`src/rtl/hv_seq_ctrl_if.sv`:
```
// Stream handshake monitor bundle for hv_seq_ctrl: S_AXIS (src) and M_AXIS (dst)
// valid/ready/last as seen on the stream clock. The sequencer only observes these.
interface hv_seq_ctrl_if;
  logic src_valid;
  logic src_ready;
  logic src_last;
  logic dst_valid;
  logic dst_ready;
  logic dst_last;

  modport master (
    output src_valid, src_ready, src_last,
    output dst_valid, dst_ready, dst_last
  );

  modport slave (
    input src_valid, src_ready, src_last,
    input dst_valid, dst_ready, dst_last
  );
endinterface

```
`src/rtl/hv_seq_ctrl.sv`:
```
// Run sequencer: latches job geometry, walks item-memory generation (matw), holds run until
// the final output beat. Optional RUN watchdog enabled by defining HV_SEQ_WDOG_EN.
module hv_seq_ctrl #(
  parameter int unsigned TIMEOUT_CYC = 65535
) (
  input  logic        AXIS_ACLK,
  input  logic        AXIS_ARESETN,
  hv_seq_ctrl_if.slave axis,
  input  logic        start,
  input  logic        abort,
  input  logic [19:0] cfg_ngram,
  input  logic [19:0] cfg_blocks,
  input  logic [15:0] cfg_items,
  output logic        matw,
  output logic [15:0] mat_a,
  output logic        run,
  output logic [19:0] addr_i,
  output logic [19:0] addr_j,
  output logic        busy,
  output logic        done,
  output logic        err,
  output logic [31:0] beat_cnt
);

  typedef enum logic [1:0] {IDLE, GEN, RUN, DONE} state_t;

  state_t      state;
  logic [15:0] items;
  logic        src_done;

  logic src_hs, dst_hs, src_last_hs, dst_last_hs, wdog_hit;
  assign src_hs      = axis.src_valid & axis.src_ready;
  assign dst_hs      = axis.dst_valid & axis.dst_ready;
  assign src_last_hs = src_hs & axis.src_last;
  assign dst_last_hs = dst_hs & axis.dst_last;

`ifdef HV_SEQ_WDOG_EN
  logic [15:0] idle_cnt;
  assign wdog_hit = (idle_cnt == 16'(TIMEOUT_CYC - 1)) & ~src_hs & ~dst_hs;
`else
  assign wdog_hit = 1'b0;
`endif

  always_ff @(posedge AXIS_ACLK or negedge AXIS_ARESETN) begin
    if (!AXIS_ARESETN) begin
      state    <= IDLE;
      items    <= '0;
      src_done <= 1'b0;
      matw     <= 1'b0;
      mat_a    <= '0;
      run      <= 1'b0;
      addr_i   <= '0;
      addr_j   <= '0;
      busy     <= 1'b0;
      done     <= 1'b0;
      err      <= 1'b0;
      beat_cnt <= '0;
`ifdef HV_SEQ_WDOG_EN
      idle_cnt <= '0;
`endif
    end else begin
      done <= 1'b0;
      case (state)
        IDLE: begin
          // abort beats a simultaneous start
          if (start && !abort) begin
            addr_j   <= cfg_ngram;
            addr_i   <= cfg_blocks;
            items    <= cfg_items;
            err      <= 1'b0;
            beat_cnt <= '0;
            mat_a    <= '0;
            src_done <= 1'b0;
            matw     <= 1'b1;
            busy     <= 1'b1;
            state    <= GEN;
          end
        end
        GEN: begin
          if (abort) begin
            matw  <= 1'b0;
            busy  <= 1'b0;
            err   <= 1'b1;
            state <= IDLE;
          end else if (mat_a == items) begin
            // mat_a holds at the last address; no wrap even for items = 16'hFFFF
            matw  <= 1'b0;
            run   <= 1'b1;
            state <= RUN;
`ifdef HV_SEQ_WDOG_EN
            idle_cnt <= '0;
`endif
          end else begin
            mat_a <= mat_a + 16'd1;
          end
        end
        RUN: begin
          if (abort) begin
            run   <= 1'b0;
            busy  <= 1'b0;
            err   <= 1'b1;
            state <= IDLE;
          end else begin
            if (src_last_hs) src_done <= 1'b1;
            if (dst_hs) beat_cnt <= beat_cnt + 32'd1;
            if (dst_last_hs) begin
              // a src_last in the same cycle counts as already seen
              if (!src_done && !src_last_hs) err <= 1'b1;
              run   <= 1'b0;
              done  <= 1'b1;
              state <= DONE;
            end else if (wdog_hit) begin
              run   <= 1'b0;
              busy  <= 1'b0;
              err   <= 1'b1;
              state <= IDLE;
            end
`ifdef HV_SEQ_WDOG_EN
            if (src_hs || dst_hs) idle_cnt <= '0;
            else                  idle_cnt <= idle_cnt + 16'd1;
`endif
          end
        end
        DONE: begin
          busy  <= 1'b0;
          state <= IDLE;
        end
        default: begin
          matw  <= 1'b0;
          run   <= 1'b0;
          busy  <= 1'b0;
          state <= IDLE;
        end
      endcase
    end
  end

endmodule

```
`src/flat_wrapper.sv`:
```
// flat-port wrapper written by rule: the top's interface ports become plain ports
module hv_seq_ctrl_flat 
#(
  parameter int unsigned TIMEOUT_CYC = 65535
)
  (AXIS_ACLK, AXIS_ARESETN, start, abort, cfg_ngram, cfg_blocks, cfg_items, matw, mat_a, run, addr_i, addr_j, busy, done, err, beat_cnt, axis_src_valid, axis_src_ready, axis_src_last, axis_dst_valid, axis_dst_ready, axis_dst_last);
  hv_seq_ctrl_if axis_i ();
  input  logic AXIS_ACLK;
  input  logic AXIS_ARESETN;
  input  logic start;
  input  logic abort;
  input  logic [19:0] cfg_ngram;
  input  logic [19:0] cfg_blocks;
  input  logic [15:0] cfg_items;
  output logic matw;
  output logic [15:0] mat_a;
  output logic run;
  output logic [19:0] addr_i;
  output logic [19:0] addr_j;
  output logic busy;
  output logic done;
  output logic err;
  output logic [31:0] beat_cnt;
  input wire logic [$bits(axis_i.src_valid)-1:0] axis_src_valid;
  input wire logic [$bits(axis_i.src_ready)-1:0] axis_src_ready;
  input wire logic [$bits(axis_i.src_last)-1:0] axis_src_last;
  input wire logic [$bits(axis_i.dst_valid)-1:0] axis_dst_valid;
  input wire logic [$bits(axis_i.dst_ready)-1:0] axis_dst_ready;
  input wire logic [$bits(axis_i.dst_last)-1:0] axis_dst_last;
  assign axis_i.src_valid = axis_src_valid;
  assign axis_i.src_ready = axis_src_ready;
  assign axis_i.src_last = axis_src_last;
  assign axis_i.dst_valid = axis_dst_valid;
  assign axis_i.dst_ready = axis_dst_ready;
  assign axis_i.dst_last = axis_dst_last;
  hv_seq_ctrl #(.TIMEOUT_CYC(TIMEOUT_CYC)) u_core (.AXIS_ACLK(AXIS_ACLK), .AXIS_ARESETN(AXIS_ARESETN), .axis(axis_i), .start(start), .abort(abort), .cfg_ngram(cfg_ngram), .cfg_blocks(cfg_blocks), .cfg_items(cfg_items), .matw(matw), .mat_a(mat_a), .run(run), .addr_i(addr_i), .addr_j(addr_j), .busy(busy), .done(done), .err(err), .beat_cnt(beat_cnt));
endmodule
```
`config.mk`:
```
export PLATFORM = asap7
export DESIGN_NAME = hv_seq_ctrl_flat
export DESIGN_NICKNAME = d
export VERILOG_FILES = /design/src/rtl/hv_seq_ctrl_if.sv /design/src/rtl/hv_seq_ctrl.sv /design/src/flat_wrapper.sv
export SDC_FILE = /design/constraint.sdc
export NUM_CORES = 1
export LEC_CHECK = 0
export ABC_CLOCK_PERIOD_IN_PS = 410
export BUFFER_PORTS_ARGS = -buffer_cell BUFx4_ASAP7_75t_R
export CAP_MARGIN = 40
export CORE_MARGIN = 1
export CORE_UTILIZATION = 55
export CORNER = TC
export CTS_CLUSTER_DIAMETER = 5
export DETAILED_ROUTE_END_ITERATION = 10
export PLACE_DENSITY = 0.88
export SLEW_MARGIN = 20
export SYNTH_ARGS = -nofsm -noshare
export SYNTH_HDL_FRONTEND = slang
export SYNTH_SLANG_ARGS = --single-unit
```
`constraint.sdc`:
```
# times in ps, capacitances in fF
create_clock -name AXIS_ACLK -period 410 [get_ports AXIS_ACLK]
set_input_delay 0 -clock AXIS_ACLK [delete_from_list [all_inputs] [get_ports AXIS_ACLK]]
set_output_delay 0 -clock AXIS_ACLK [all_outputs]
set_load 10 [all_outputs]
```
### Word-level counts from Yosys, hierarchy flattened

Cells that the tools add are included.

* flip-flop bits (word level): 112
* input port bits: 66
* output and inout bits: 93
* logic and storage cells: 91

* $add $sub $neg: 2
* eq/ne operators: 16
* multiplexer cells: 37
* bitwise operators: 4
* reductions and logical operators: 20

Operator list (number)
* 32-bit two-way mux: 3
* 32-bit one-hot mux with 2 select lines: 1
* 16-bit two-way mux: 3
* 32-bit by 1-bit adder with 32-bit output (second input constant): 1
* 16-bit one-hot mux with 2 select lines: 1
* 1-bit two-way mux: 18
* 16-bit by 1-bit adder with 16-bit output (second input constant): 1
* 16-bit == test: 1
* 4-bit AND reduction: 4
* 2-bit two-way mux: 5
* 2-bit by 1-bit inequality test with 1-bit output (second input constant): 5
* 3-bit by 2-bit inequality test with 1-bit output (second input constant): 3
* 2-bit inequality test (second input constant): 4
* 2-bit one-hot mux with 4 select lines: 1
* 1-bit one-hot mux with 2 select lines: 3
* 1-bit one-hot mux with 3 select lines: 2
* 3-bit AND reduction: 2
* 2-bit nonzero test: 3
* 5-bit AND reduction: 1
* 1-bit AND: 4
* 2-bit == test (second input constant): 2
* 2-bit AND reduction: 2
* 1-bit zero test: 3
* 3-bit nonzero test: 1
* other kinds (4): 5

### Longest topological paths before layout

Gate-level depths: netlist of run 1.

* depth after elaboration: 8
* depth in mapped cells: 7
* depth with buffers taken out: 6

### Worst setup path after synthesis of run 1

No wires, ideal clock.

* path kind: register -> register
* start point: register u_core.beat_cnt[10]
* end point: register u_core.beat_cnt[25]
* library setup time: 18.6 ps
* data arrival time: 286.4 ps
* data required time: 391.4 ps
* setup slack: 105.0 ps
* cell stages (with the launch flop): 7
* buffers on the path: 0
* period minus slack after synthesis: 305.0 ps
* cells stage by stage: DFFASRHQNx1 OR4x1 OR3x1 OR3x1 OR5x1 XNOR2x1 AND2x4

* longest elaborated chain between the ends: 4

RTL lines
* start: declaration: RTL line hv_seq_ctrl.sv:22 `output logic [31:0] beat_cnt`
* start signal: assignment: RTL line hv_seq_ctrl.sv:105 `if (dst_hs) beat_cnt <= beat_cnt + 32'd1;`
* 32-bit by 1-bit adder with 32-bit output: RTL line hv_seq_ctrl.sv:105
* 32-bit two-way mux: RTL line hv_seq_ctrl.sv:105
* 32-bit two-way mux: RTL line hv_seq_ctrl.sv:98 `if (abort) begin`
* 32-bit one-hot mux with 2 select lines: RTL line hv_seq_ctrl.sv:63 `case (state)`

Every way passes these cells. The select of a mux whose other input is x is not followed.
A chain may end at the register's enable or synchronous reset.

### Worst setup path in the final report of run 1

* start point: register u_core.beat_cnt[0]
* end point: register u_core.beat_cnt[12]

Same word-level chain as after synthesis.

==> impl_metrics.yaml, run 1 <==
run_status:
  run_status: "finished, final reports clean"
place:
  dp_cells: 942
  dp_hpwl_um: 1420
  place_congestion: 0.570
  portBuffers: 158
  place_area_um2: 108
timing:
  fmax_ghz: 2.96
  holdWs_ps: 0.732
  period_share_pct: 82.3
  timing.setup.tns_ps: 0
  final.min_clock_period_ps: 337
  slew_viol_final: 0
  finClkSkew_ps: 5.59
  rsz0062_at_grt: "false"
  setup_viol: 0
  final_hold_viol_count: 0
  worst_slew_pin_slew_ps: 217
  slew_headroom_pct: 32.2
route:
  detail-route-antenna-nets: 0
  dr_wl_m4_um: 287
  drcViolationCount: 0
  highest_layer: "M7"
  wl_m2_um: 643
  wl_m3_um: 1150
  drt_iter0_markers: 272
  vias_per_cell: 6.58
  dr.pass1.iters: 4
  wl_um: 2180
  dr_total_vias: 7280
  post_drt_wl_per_cell_um: 1.97
pwr:
  power.share.combinational_pct: 57.5
  leakagePower_nw: 98.0
  clkPwrFrac_pct: 11.0
  power_per_cell_area_nw_per_um2: 12200
  max-vdd-ir-drop_mv: 4.08
  switching_share_pct: 45.9
  p_int_w: 0.000796
  power.switching_w: 0.000676
  p_seq_share_pct: 31.5
finish:
  nFillCells: 618
  final_area_um2: 121
  n_antenna_cell: 0
  drive_gt1_share_pct: 45.5
  layoutNonFillerInstCount: 1106
  final_util_pct: 80.0
  syn_to_final_growth_pct: 40.7
  layout.nets: 1078
global_route:
  grt_pass1_wl_um: 3450
  grt_max_degree: 73
  grt_overflow: 0
  grt_pass1_vias: 7006
  track_usage_pct: 12.7
job:
  maxCapViolations: 0
floorplan:
  core-area_um2: 151
  boundaryPins: 159
  die_h_um: 14.5
  initial_utilization_pct: 56.8
  rows: 45
  die_width_um: 14.5
  die_area_um2: 210
worst_setup_path:
  arrival_ps: 388
  slowest_delay_ps: 81
  end_kind: "flop"
  worstSetupStartpointType: "flop"
  crit_family: "simple AND/OR/NAND/NOR gates"
  crit_chain: "OR5x1 -> OR3x1 -> BUFx3 -> OR4x1 -> XNOR2x2 -> AND2x2"
  path_class: "reg2reg"
  path_buf_inv: 1
  crit_fanout: 14
  crit_required_ps: 461
  slowest_stage: "DFFASRHQNx1"
  worst-r2r-setup-slack_ps: 73
worst_hold_path:
  min_path_type: "in2async"
clock_tree:
  tritoncts: "done"
  cts_inserted_buffers: 9
  clock-sinks: 112
  cts_resized: 0
  clockBufferDepth: 2
  htree_num_levels: 3
  clockRootBuffer: "BUFx4"
  clk_pin_slew_ps: 32
  clock_latency_ps: 68
logic_synthesis:
  ys.flop_type: "DFFASRHQNx1"
  syn-cell-area_um2: 85.8
  ys_ff_latch: 112
  ys_seq_area_share_pct: 49.5
  yosys_warnings: 1
  synthArstFlopShare_pct: 100
  synth_cell_types: 35
  yosysMostFrequentCell: "DFFASRHQNx1"
  post-synth-top-area-cell: "DFFASRHQNx1"
  syn_inst: 599
  ys_top_cells_by_area: "DFFASRHQNx1 50%, AO21x1 8.1%, AND2x2 6.4%"
  syn_avg_cell_area_um2: 0.143
  yosys-top-cells-count: "112 x DFFASRHQNx1, 100 x INVx1, 79 x AO21x1, 63 x AND2x2, 34 x OR3x1"
  yosys.area.top_type_share_pct: 49.5
==> layout by cell type (no fill, tap or decap), types with 5 or more instances in the layout <==
master	n
BUFx2	150
OR2x2	14
AO21x1	79
AND2x2	63
BUFx3	7
INVx1	100
XNOR2x1	6
OR4x1	15
XNOR2x2	28
OA211x2	5
NOR2x1	20
OR5x1	6
TIEHIx1	112
DFFASRHQNx1	112
AND3x1	21
OAI21x1	13
BUFx4	167
OA21x2	10
OR3x1	34
NAND2x1	10
AND4x1	8
AO32x1	6
==> final cells by class <==
cell class,count,area (um^2),share of cell area [%]
clock inverters,4,0.350,0.290
inverters,101,4.43,3.67
well taps,90,2.62,2.17
tie cells,112,4.90,4.06
clock buffers,11,1.20,0.991
flip-flops and latches,112,42.5,35.2
multi-input cells,360,36.8,30.5
repair buffers,316,27.9,23.1
==> layer usage <==
layer  GRT usage, %  vias to the layer above
M1                -                     2667
M2             25.9                     3821
M3             28.3                      674
M4             3.47                      114
M5             4.17                        2
M6                0                        2
M7                0                        -
==> stage by stage <==
| step | power (W) | setup slack [ps] |
|---|---|---|
| floorplan | 0.00106 | 105 |
| CTS | 0.00146 | 74.8 |
| global placement | 0.00125 | 88.0 |
| global route | 0.00151 | 65.4 |
| finish | 0.00147 | 72.5 |
| detailed placement | 0.00125 | 80.7 |
==> sequential cells by signal, indices dropped and copies added (netlist names), 2 cells and up <==
register         count
u_core.addr_i       20
u_core.addr_j       20
u_core.beat_cnt     32
u_core.items        16
u_core.mat_a        16
u_core.state         2
==> power by group through the flow <==
stage | Sequential, W | Clock (W) | Combinational [W]
after CTS | 0.000462 | 0.000163 | 0.000835
final | 0.000464 | 0.000161 | 0.000847
after global placement | 0.000469 | 0 | 0.000776
after global routing | 0.000468 | 0.000171 | 0.000868
after detailed placement | 0.000471 | 0 | 0.000783
after floorplan | 0.000463 | 0 | 0.000593
==> final timing paths <==
| check | startpoint | end | depth (start not counted) |
|---|---|---|---|
| worst max-delay path | u_core.beat_cnt[0] | u_core.beat_cnt[12] | 6 |
| worst min-delay path | AXIS_ARESETN | u_core.mat_a[11] | 4 |
| worst max register to register | u_core.beat_cnt[0] | u_core.beat_cnt[12] | 6 |
| worst min register to register | u_core.src_done | u_core.src_done | 1 |
| max in group asynchronous | AXIS_ARESETN | u_core.addr_j[4] | 5 |
| min in group AXIS_ACLK | cfg_ngram[12] | u_core.addr_j[12] | 5 |
==> tightest hold or removal path, delay by kind of cell <==
kind                   cells  cell delay [ps]
buffers and inverters      4               96
==> timing repair <==
item                                    in CTS  in global routing
hold endpoints to repair                   164                  1
setup buffers                                0                  0
endpoints found under the setup margin       0                  0
hold buffers                               148                  1
==> cells by family after synthesis <==
logic type / Yosys count / synth area share (%)
AOI/OAI and AO/OA: 121 / 13.8
xor gates and xnor gates: 34 / 6.46
buffers and inverters: 126 / 7.51
DFF: 112 / 49.5
other: 1 / 0.0510
and+or+nand+nor: 205 / 22.6
Note: power is estimated with default switching activity, not from simulation.
==> run 2, diff against run 1 <==
--- a/config.mk
+++ b/config.mk
@@ -5,7 +5,7 @@
 export SDC_FILE = /design/constraint.sdc
 export NUM_CORES = 1
 export LEC_CHECK = 0
-export ABC_CLOCK_PERIOD_IN_PS = 410
+export ABC_CLOCK_PERIOD_IN_PS = 350
 export BUFFER_PORTS_ARGS = -buffer_cell BUFx4_ASAP7_75t_R
 export CAP_MARGIN = 40
 export CORE_MARGIN = 1
==> constraint.sdc (replaced) <==
# times in ps, capacitances in fF
create_clock -name AXIS_ACLK -period 350 [get_ports AXIS_ACLK]
set_input_delay 0 -clock AXIS_ACLK [delete_from_list [all_inputs] [get_ports AXIS_ACLK]]
set_output_delay 0 -clock AXIS_ACLK [all_outputs]
set_load 10 [all_outputs]
==> impl_metrics.yaml, run 2 (synthesized netlist as in run 1, its figures left out) <==
run_status:
  run_status: "finished, final reports clean"
global_route:
  grt_max_degree: 76
  grt_pass1_vias: 7015
  grt_pass1_wl_um: 3490
  track_usage_pct: 12.8
  grt_overflow: 0
place:
  dp_hpwl_um: 1420
  place_congestion: 0.584
  portBuffers: 158
finish:
  multiInputGateArea_um2: 36.8
  n_antenna_cell: 0
  drive_gt1_share_pct: 45.8
  largest_reg_flops: 32
  top_regs: "u_core.beat_cnt x32, u_core.addr_i x20, u_core.addr_j x20"
  final-seq-area_um2: 42.5
  layout.nets: 1086
  most-common-layout-cells: "167 x BUFx4, 148 x BUFx2, 112 x DFFASRHQNx1, 112 x TIEHIx1, 100 x INVx1"
  syn_to_final_growth_pct: 41.8
  nFillCells: 615
  final_common_cell: "BUFx4"
  final_util_pct: 80.6
  largest-register: "u_core.beat_cnt"
route:
  post_drt_wl_per_cell_um: 1.98
  dr_total_vias: 7364
  dr.pass1.iters: 4
  drt_iter0_markers: 208
  wl_um: 2210
  drcViolationCount: 0
  vias_per_cell: 6.62
  detail-route-antenna-nets: 0
timing:
  worst_slew_pin_slew_ps: 131
  slew_viol_final: 0
  finClkSkew_ps: 5.33
  setup_viol: 0
  final.min_clock_period_ps: 333
  fmax_ghz: 3.00
  final_hold_viol_count: 0
  rsz0062_at_grt: "false"
  slew_headroom_pct: 59.0
  period_share_pct: 95.2
  timing.setup.tns_ps: 0
pwr:
  power_per_cell_area_nw_per_um2: 14200
  max-vdd-ir-drop_mv: 4.92
  leakagePower_nw: 100
clock_tree:
  clockRootBuffer: "BUFx4"
  clockBufferDepth: 2
  clock_latency_ps: 66
  clk_pin_slew_ps: 29
  cts_setup_buffers: 0
  clock-sinks: 112
  cts_inserted_buffers: 9
  htree_num_levels: 3
  tritoncts: "done"
  cts_hold_buf: 147
worst_hold_path:
  min_path_type: "in2async"
worst_setup_path:
  startpoint: "u_core.mat_a[3]"
  crit_fanout: 13
  r2r_start: "u_core.mat_a[3]"
  worstSetupStartpointType: "flop"
  timing.rr.end: "u_core.mat_a[2]"
  r2r_cells: 6
  crit_required_ps: 411
  path_class: "reg2reg"
  worst-r2r-setup-slack_ps: 17
  end_kind: "flop"
  arrival_ps: 394
floorplan:
  die_area_um2: 210
  die_width_um: 14.5
  rows: 45
  die_h_um: 14.5
  initial_utilization_pct: 56.8
  core-area_um2: 151
  boundaryPins: 159
job:
  maxCapViolations: 0
run 2: area by class of cell:
cell class / count / share of cell area [%]
Multi-Input combinational cell: 360 / 30.3
Tap cell: 90 / 2.16
Inverter: 101 / 3.64
Clock buffer: 12 / 1.15
Tie cell: 112 / 4.03
Sequential cell: 112 / 34.9
Timing Repair Buffer: 324 / 23.7
Clock inverter: 2 / 0.132
run 2: worst max-delay path by stage:
stage / slack [ps] / depth (start not counted) / endpoint
4_1_cts: 22 / 6 / u_core.beat_cnt[12]
3_3_place_gp: 35 / 6 / u_core.mat_a[2]
2_1_floorplan: 45 / 6 / u_core.beat_cnt[25]
5_1_grt: 12 / 6 / u_core.mat_a[2]
3_5_place_dp: 27 / 6 / u_core.beat_cnt[12]
6_report: 17 / 6 / u_core.mat_a[2]
run 2: stage by stage:
stage	hold slack [ps]	setup WS, ps	cell area (um^2)	instances	power [W]
floorplan	-21.2	45.0	90.6	710	0.00124
global placement	32.3	34.9	109	951	0.00146
global route	1.42	11.8	122	1113	0.00178
detailed placement	32.4	26.6	109	951	0.00148
CTS	1.34	21.7	122	1112	0.00172
finish	3.83	16.9	122	1113	0.00173
run 2: metal layers:
| layer | wire [um] | GRT usage [%] | part of all wire, % | vias up |
|---|---|---|---|---|
| M2 | 656 | 26.8 | 30 | 3854 |
| M7 | 0 | 0 | 0 | - |
| M4 | 291 | 3.24 | 13 | 102 |
| M5 | 82 | 3.67 | 3.7 | 0 |
| M1 | - | - | - | 2683 |
| M3 | 1170 | 28.4 | 53 | 725 |
| M6 | 0 | 0 | 0 | 0 |
run 2: critical path, cell delays in order (launching register included):
cell	delay [ps]
DFFASRHQNx1	83
XNOR2x2	38
AND4x1	33
AND5x2	46
NAND2x1	41
AND2x2	48
AO32x1	35
run 2: power breakdown:
part           switching, W  leakage [nW]  total (W)  internal [W]
sequential        0.0000696          17.6   0.000541      0.000471
combinational      0.000603          80.7    0.00100      0.000396
clock              0.000116          1.94   0.000192     0.0000760
==> run 3, diff against run 2 <==
--- a/config.mk
+++ b/config.mk
@@ -13,7 +13,7 @@
 export CORNER = TC
 export CTS_CLUSTER_DIAMETER = 5
 export DETAILED_ROUTE_END_ITERATION = 10
-export PLACE_DENSITY = 0.88
+export PLACE_DENSITY_LB_ADDON = 0.25
 export SLEW_MARGIN = 20
 export SYNTH_ARGS = -nofsm -noshare
 export SYNTH_HDL_FRONTEND = slang
==> impl_metrics.yaml, run 3 (synthesized netlist as in run 1, its figures left out) <==
worst_setup_path:
  crit_chain: "BUFx3 -> AND4x1 -> BUFx6f -> AND2x2 -> BUFx2 -> AO21x1"
  slowest_stage: "DFFASRHQNx1"
  crit_required_ps: 404
  path_class: "reg2reg"
  timing.rr.end: "u_core.addr_i[4]"
  r2r_start: "u_core.state[1]"
  r2r_cells: 6
  worstSetupStartpointType: "flop"
  slowest_delay_ps: 70
  worst-r2r-setup-slack_ps: 19
  arrival_ps: 385
  end_kind: "flop"
  crit_fanout: 72
timing:
  fmax_ghz: 3.02
  worst_slew_pin_slew_ps: 199
  final_hold_viol_count: 0
  timing.setup.tns_ps: 0
  rsz0062_at_grt: "false"
  finClkSkew_ps: 6.61
  final.min_clock_period_ps: 331
  slew_viol_final: 0
  worst_slack_ps: 19.1
  period_share_pct: 94.5
  setup_viol: 0
  slew_headroom_pct: 37.7
worst_hold_path:
  min_path_type: "in2reg"
  min-delay-start: "axis_src_ready"
  hold-path-cell-count: 6
  min_to: "u_core.src_done"
finish:
  most-common-layout-cells: "186 x BUFx2, 167 x BUFx4, 112 x DFFASRHQNx1, 112 x TIEHIx1, 100 x INVx1"
  layoutNonFillerInstCount: 1147
  final_common_cell: "BUFx2"
  drive_gt1_share_pct: 47.6
  nFillCells: 646
  syn_to_final_growth_pct: 44.8
  largest_reg_flops: 32
  largest-register: "u_core.beat_cnt"
  final_area_um2: 124
  top_regs: "u_core.beat_cnt x32, u_core.addr_i x20, u_core.addr_j x20"
  n_antenna_cell: 0
  layout.nets: 1118
place:
  dp_hpwl_um: 1390
  place_area_um2: 109
  place_congestion: 0.551
  dp_cells: 945
  pre_cts_ws_ps: 30.9
  portBuffers: 158
floorplan:
  boundaryPins: 159
  die_area_um2: 210
  rows: 45
  core-area_um2: 151
  initial_utilization_pct: 56.8
  die_width_um: 14.5
  die_h_um: 14.5
clock_tree:
  clock-sinks: 112
  clock_latency_ps: 72
  cts_inserted_buffers: 9
  tritoncts: "done"
  htree_num_levels: 3
  clockBufferDepth: 2
  clk_pin_slew_ps: 33
  clockRootBuffer: "BUFx4"
run_status:
  run_status: "finished, final reports clean"
global_route:
  grt_max_degree: 73
  grt_pass1_wl_um: 3340
  grt_pass1_vias: 6990
  grt_overflow: 0
  track_usage_pct: 12.2
route:
  dr_total_vias: 7346
  detail-route-antenna-nets: 0
  dr.pass1.iters: 4
  drcViolationCount: 0
  wl_um: 2200
  post_drt_wl_per_cell_um: 1.92
  vias_per_cell: 6.40
  drt_iter0_markers: 144
job:
  maxCapViolations: 0
pwr:
  leakagePower_nw: 102
  power_per_cell_area_nw_per_um2: 14100
  max-vdd-ir-drop_mv: 5.86
  power_w: 0.00175
run 3: cell types whose count changed in the layout (fill, tap and decap cells not counted), sizes merged:
cell     previous run  this run
CKINVDC             0         1
BUF               336       366
INV               103       106
run 3: layer usage:
metal	wire length [um]	share of wire, %	global-route usage (%)
M7	1	0.045	0
M5	110	5.0	4.30
M4	214	9.7	3.55
M3	1220	55	27.4
M6	1	0.045	0
M2	659	30	24.3
run 3: critical path: cells and delay by family, from the launching register on:
| kind | cells | cell delay, ps |
|---|---|---|
| AND/OR/NAND/NOR | 2 | 88 |
| buffers and inverters | 3 | 87 |
| flip-flops | 1 | 70 |
| AO/OA/AOI/OAI | 1 | 16 |
run 3: worst max path at each step:
stage	endpoint	slack (ps)	from	cells after the start
3_5_place_dp	u_core.mat_a[2]	31	u_core.mat_a[3]	6
5_1_grt	u_core.mat_a[2]	13	u_core.mat_a[3]	6
3_3_place_gp	u_core.mat_a[2]	39	u_core.mat_a[3]	6
4_1_cts	u_core.mat_a[2]	24	u_core.mat_a[3]	6
6_report	u_core.addr_i[4]	19	u_core.state[1]	6
2_1_floorplan	u_core.beat_cnt[25]	45	u_core.beat_cnt[10]	6
run 3: per-stage QoR:
step | hold slack (ps) | util [%]
after CTS | 0.102 | 80.7
after floorplan | -21.2 | -
after detailed placement | 22.5 | 72.0
after global routing | 0.184 | 82.3
after global placement | 22.6 | 72.0
final | 4.27 | 82.3
run 3: layout make-up:
| cell class | count | area, um^2 | area share [%] |
|---|---|---|---|
| Clock buffer | 10 | 1.09 | 0.881 |
| Sequential cell | 112 | 42.5 | 34.2 |
| Clock inverter | 6 | 0.831 | 0.669 |
| Multi-Input combinational cell | 360 | 36.8 | 29.6 |
| Tie cell | 112 | 4.90 | 3.95 |
| Tap cell | 90 | 2.62 | 2.11 |
| Timing Repair Buffer | 356 | 31.0 | 25.0 |
| Inverter | 101 | 4.43 | 3.57 |
run 3: power by group:
part	leakage [nW]	internal, W	switching, W
clock	2.09	0.0000676	0.000137
combinational	82.3	0.000400	0.000594
sequential	17.6	0.000471	0.0000761
total	102	0.000938	0.000807
run 3: timing repair:
| item | 4_1_cts | 5_1_grt |
|---|---|---|
| endpoints found under the hold margin | 108 | 33 |
| gates resized for setup | 0 | 0 |
| hold buffers | 154 | 32 |
| endpoints found under the setup margin | 0 | 0 |
| setup buffers | 0 | 0 |
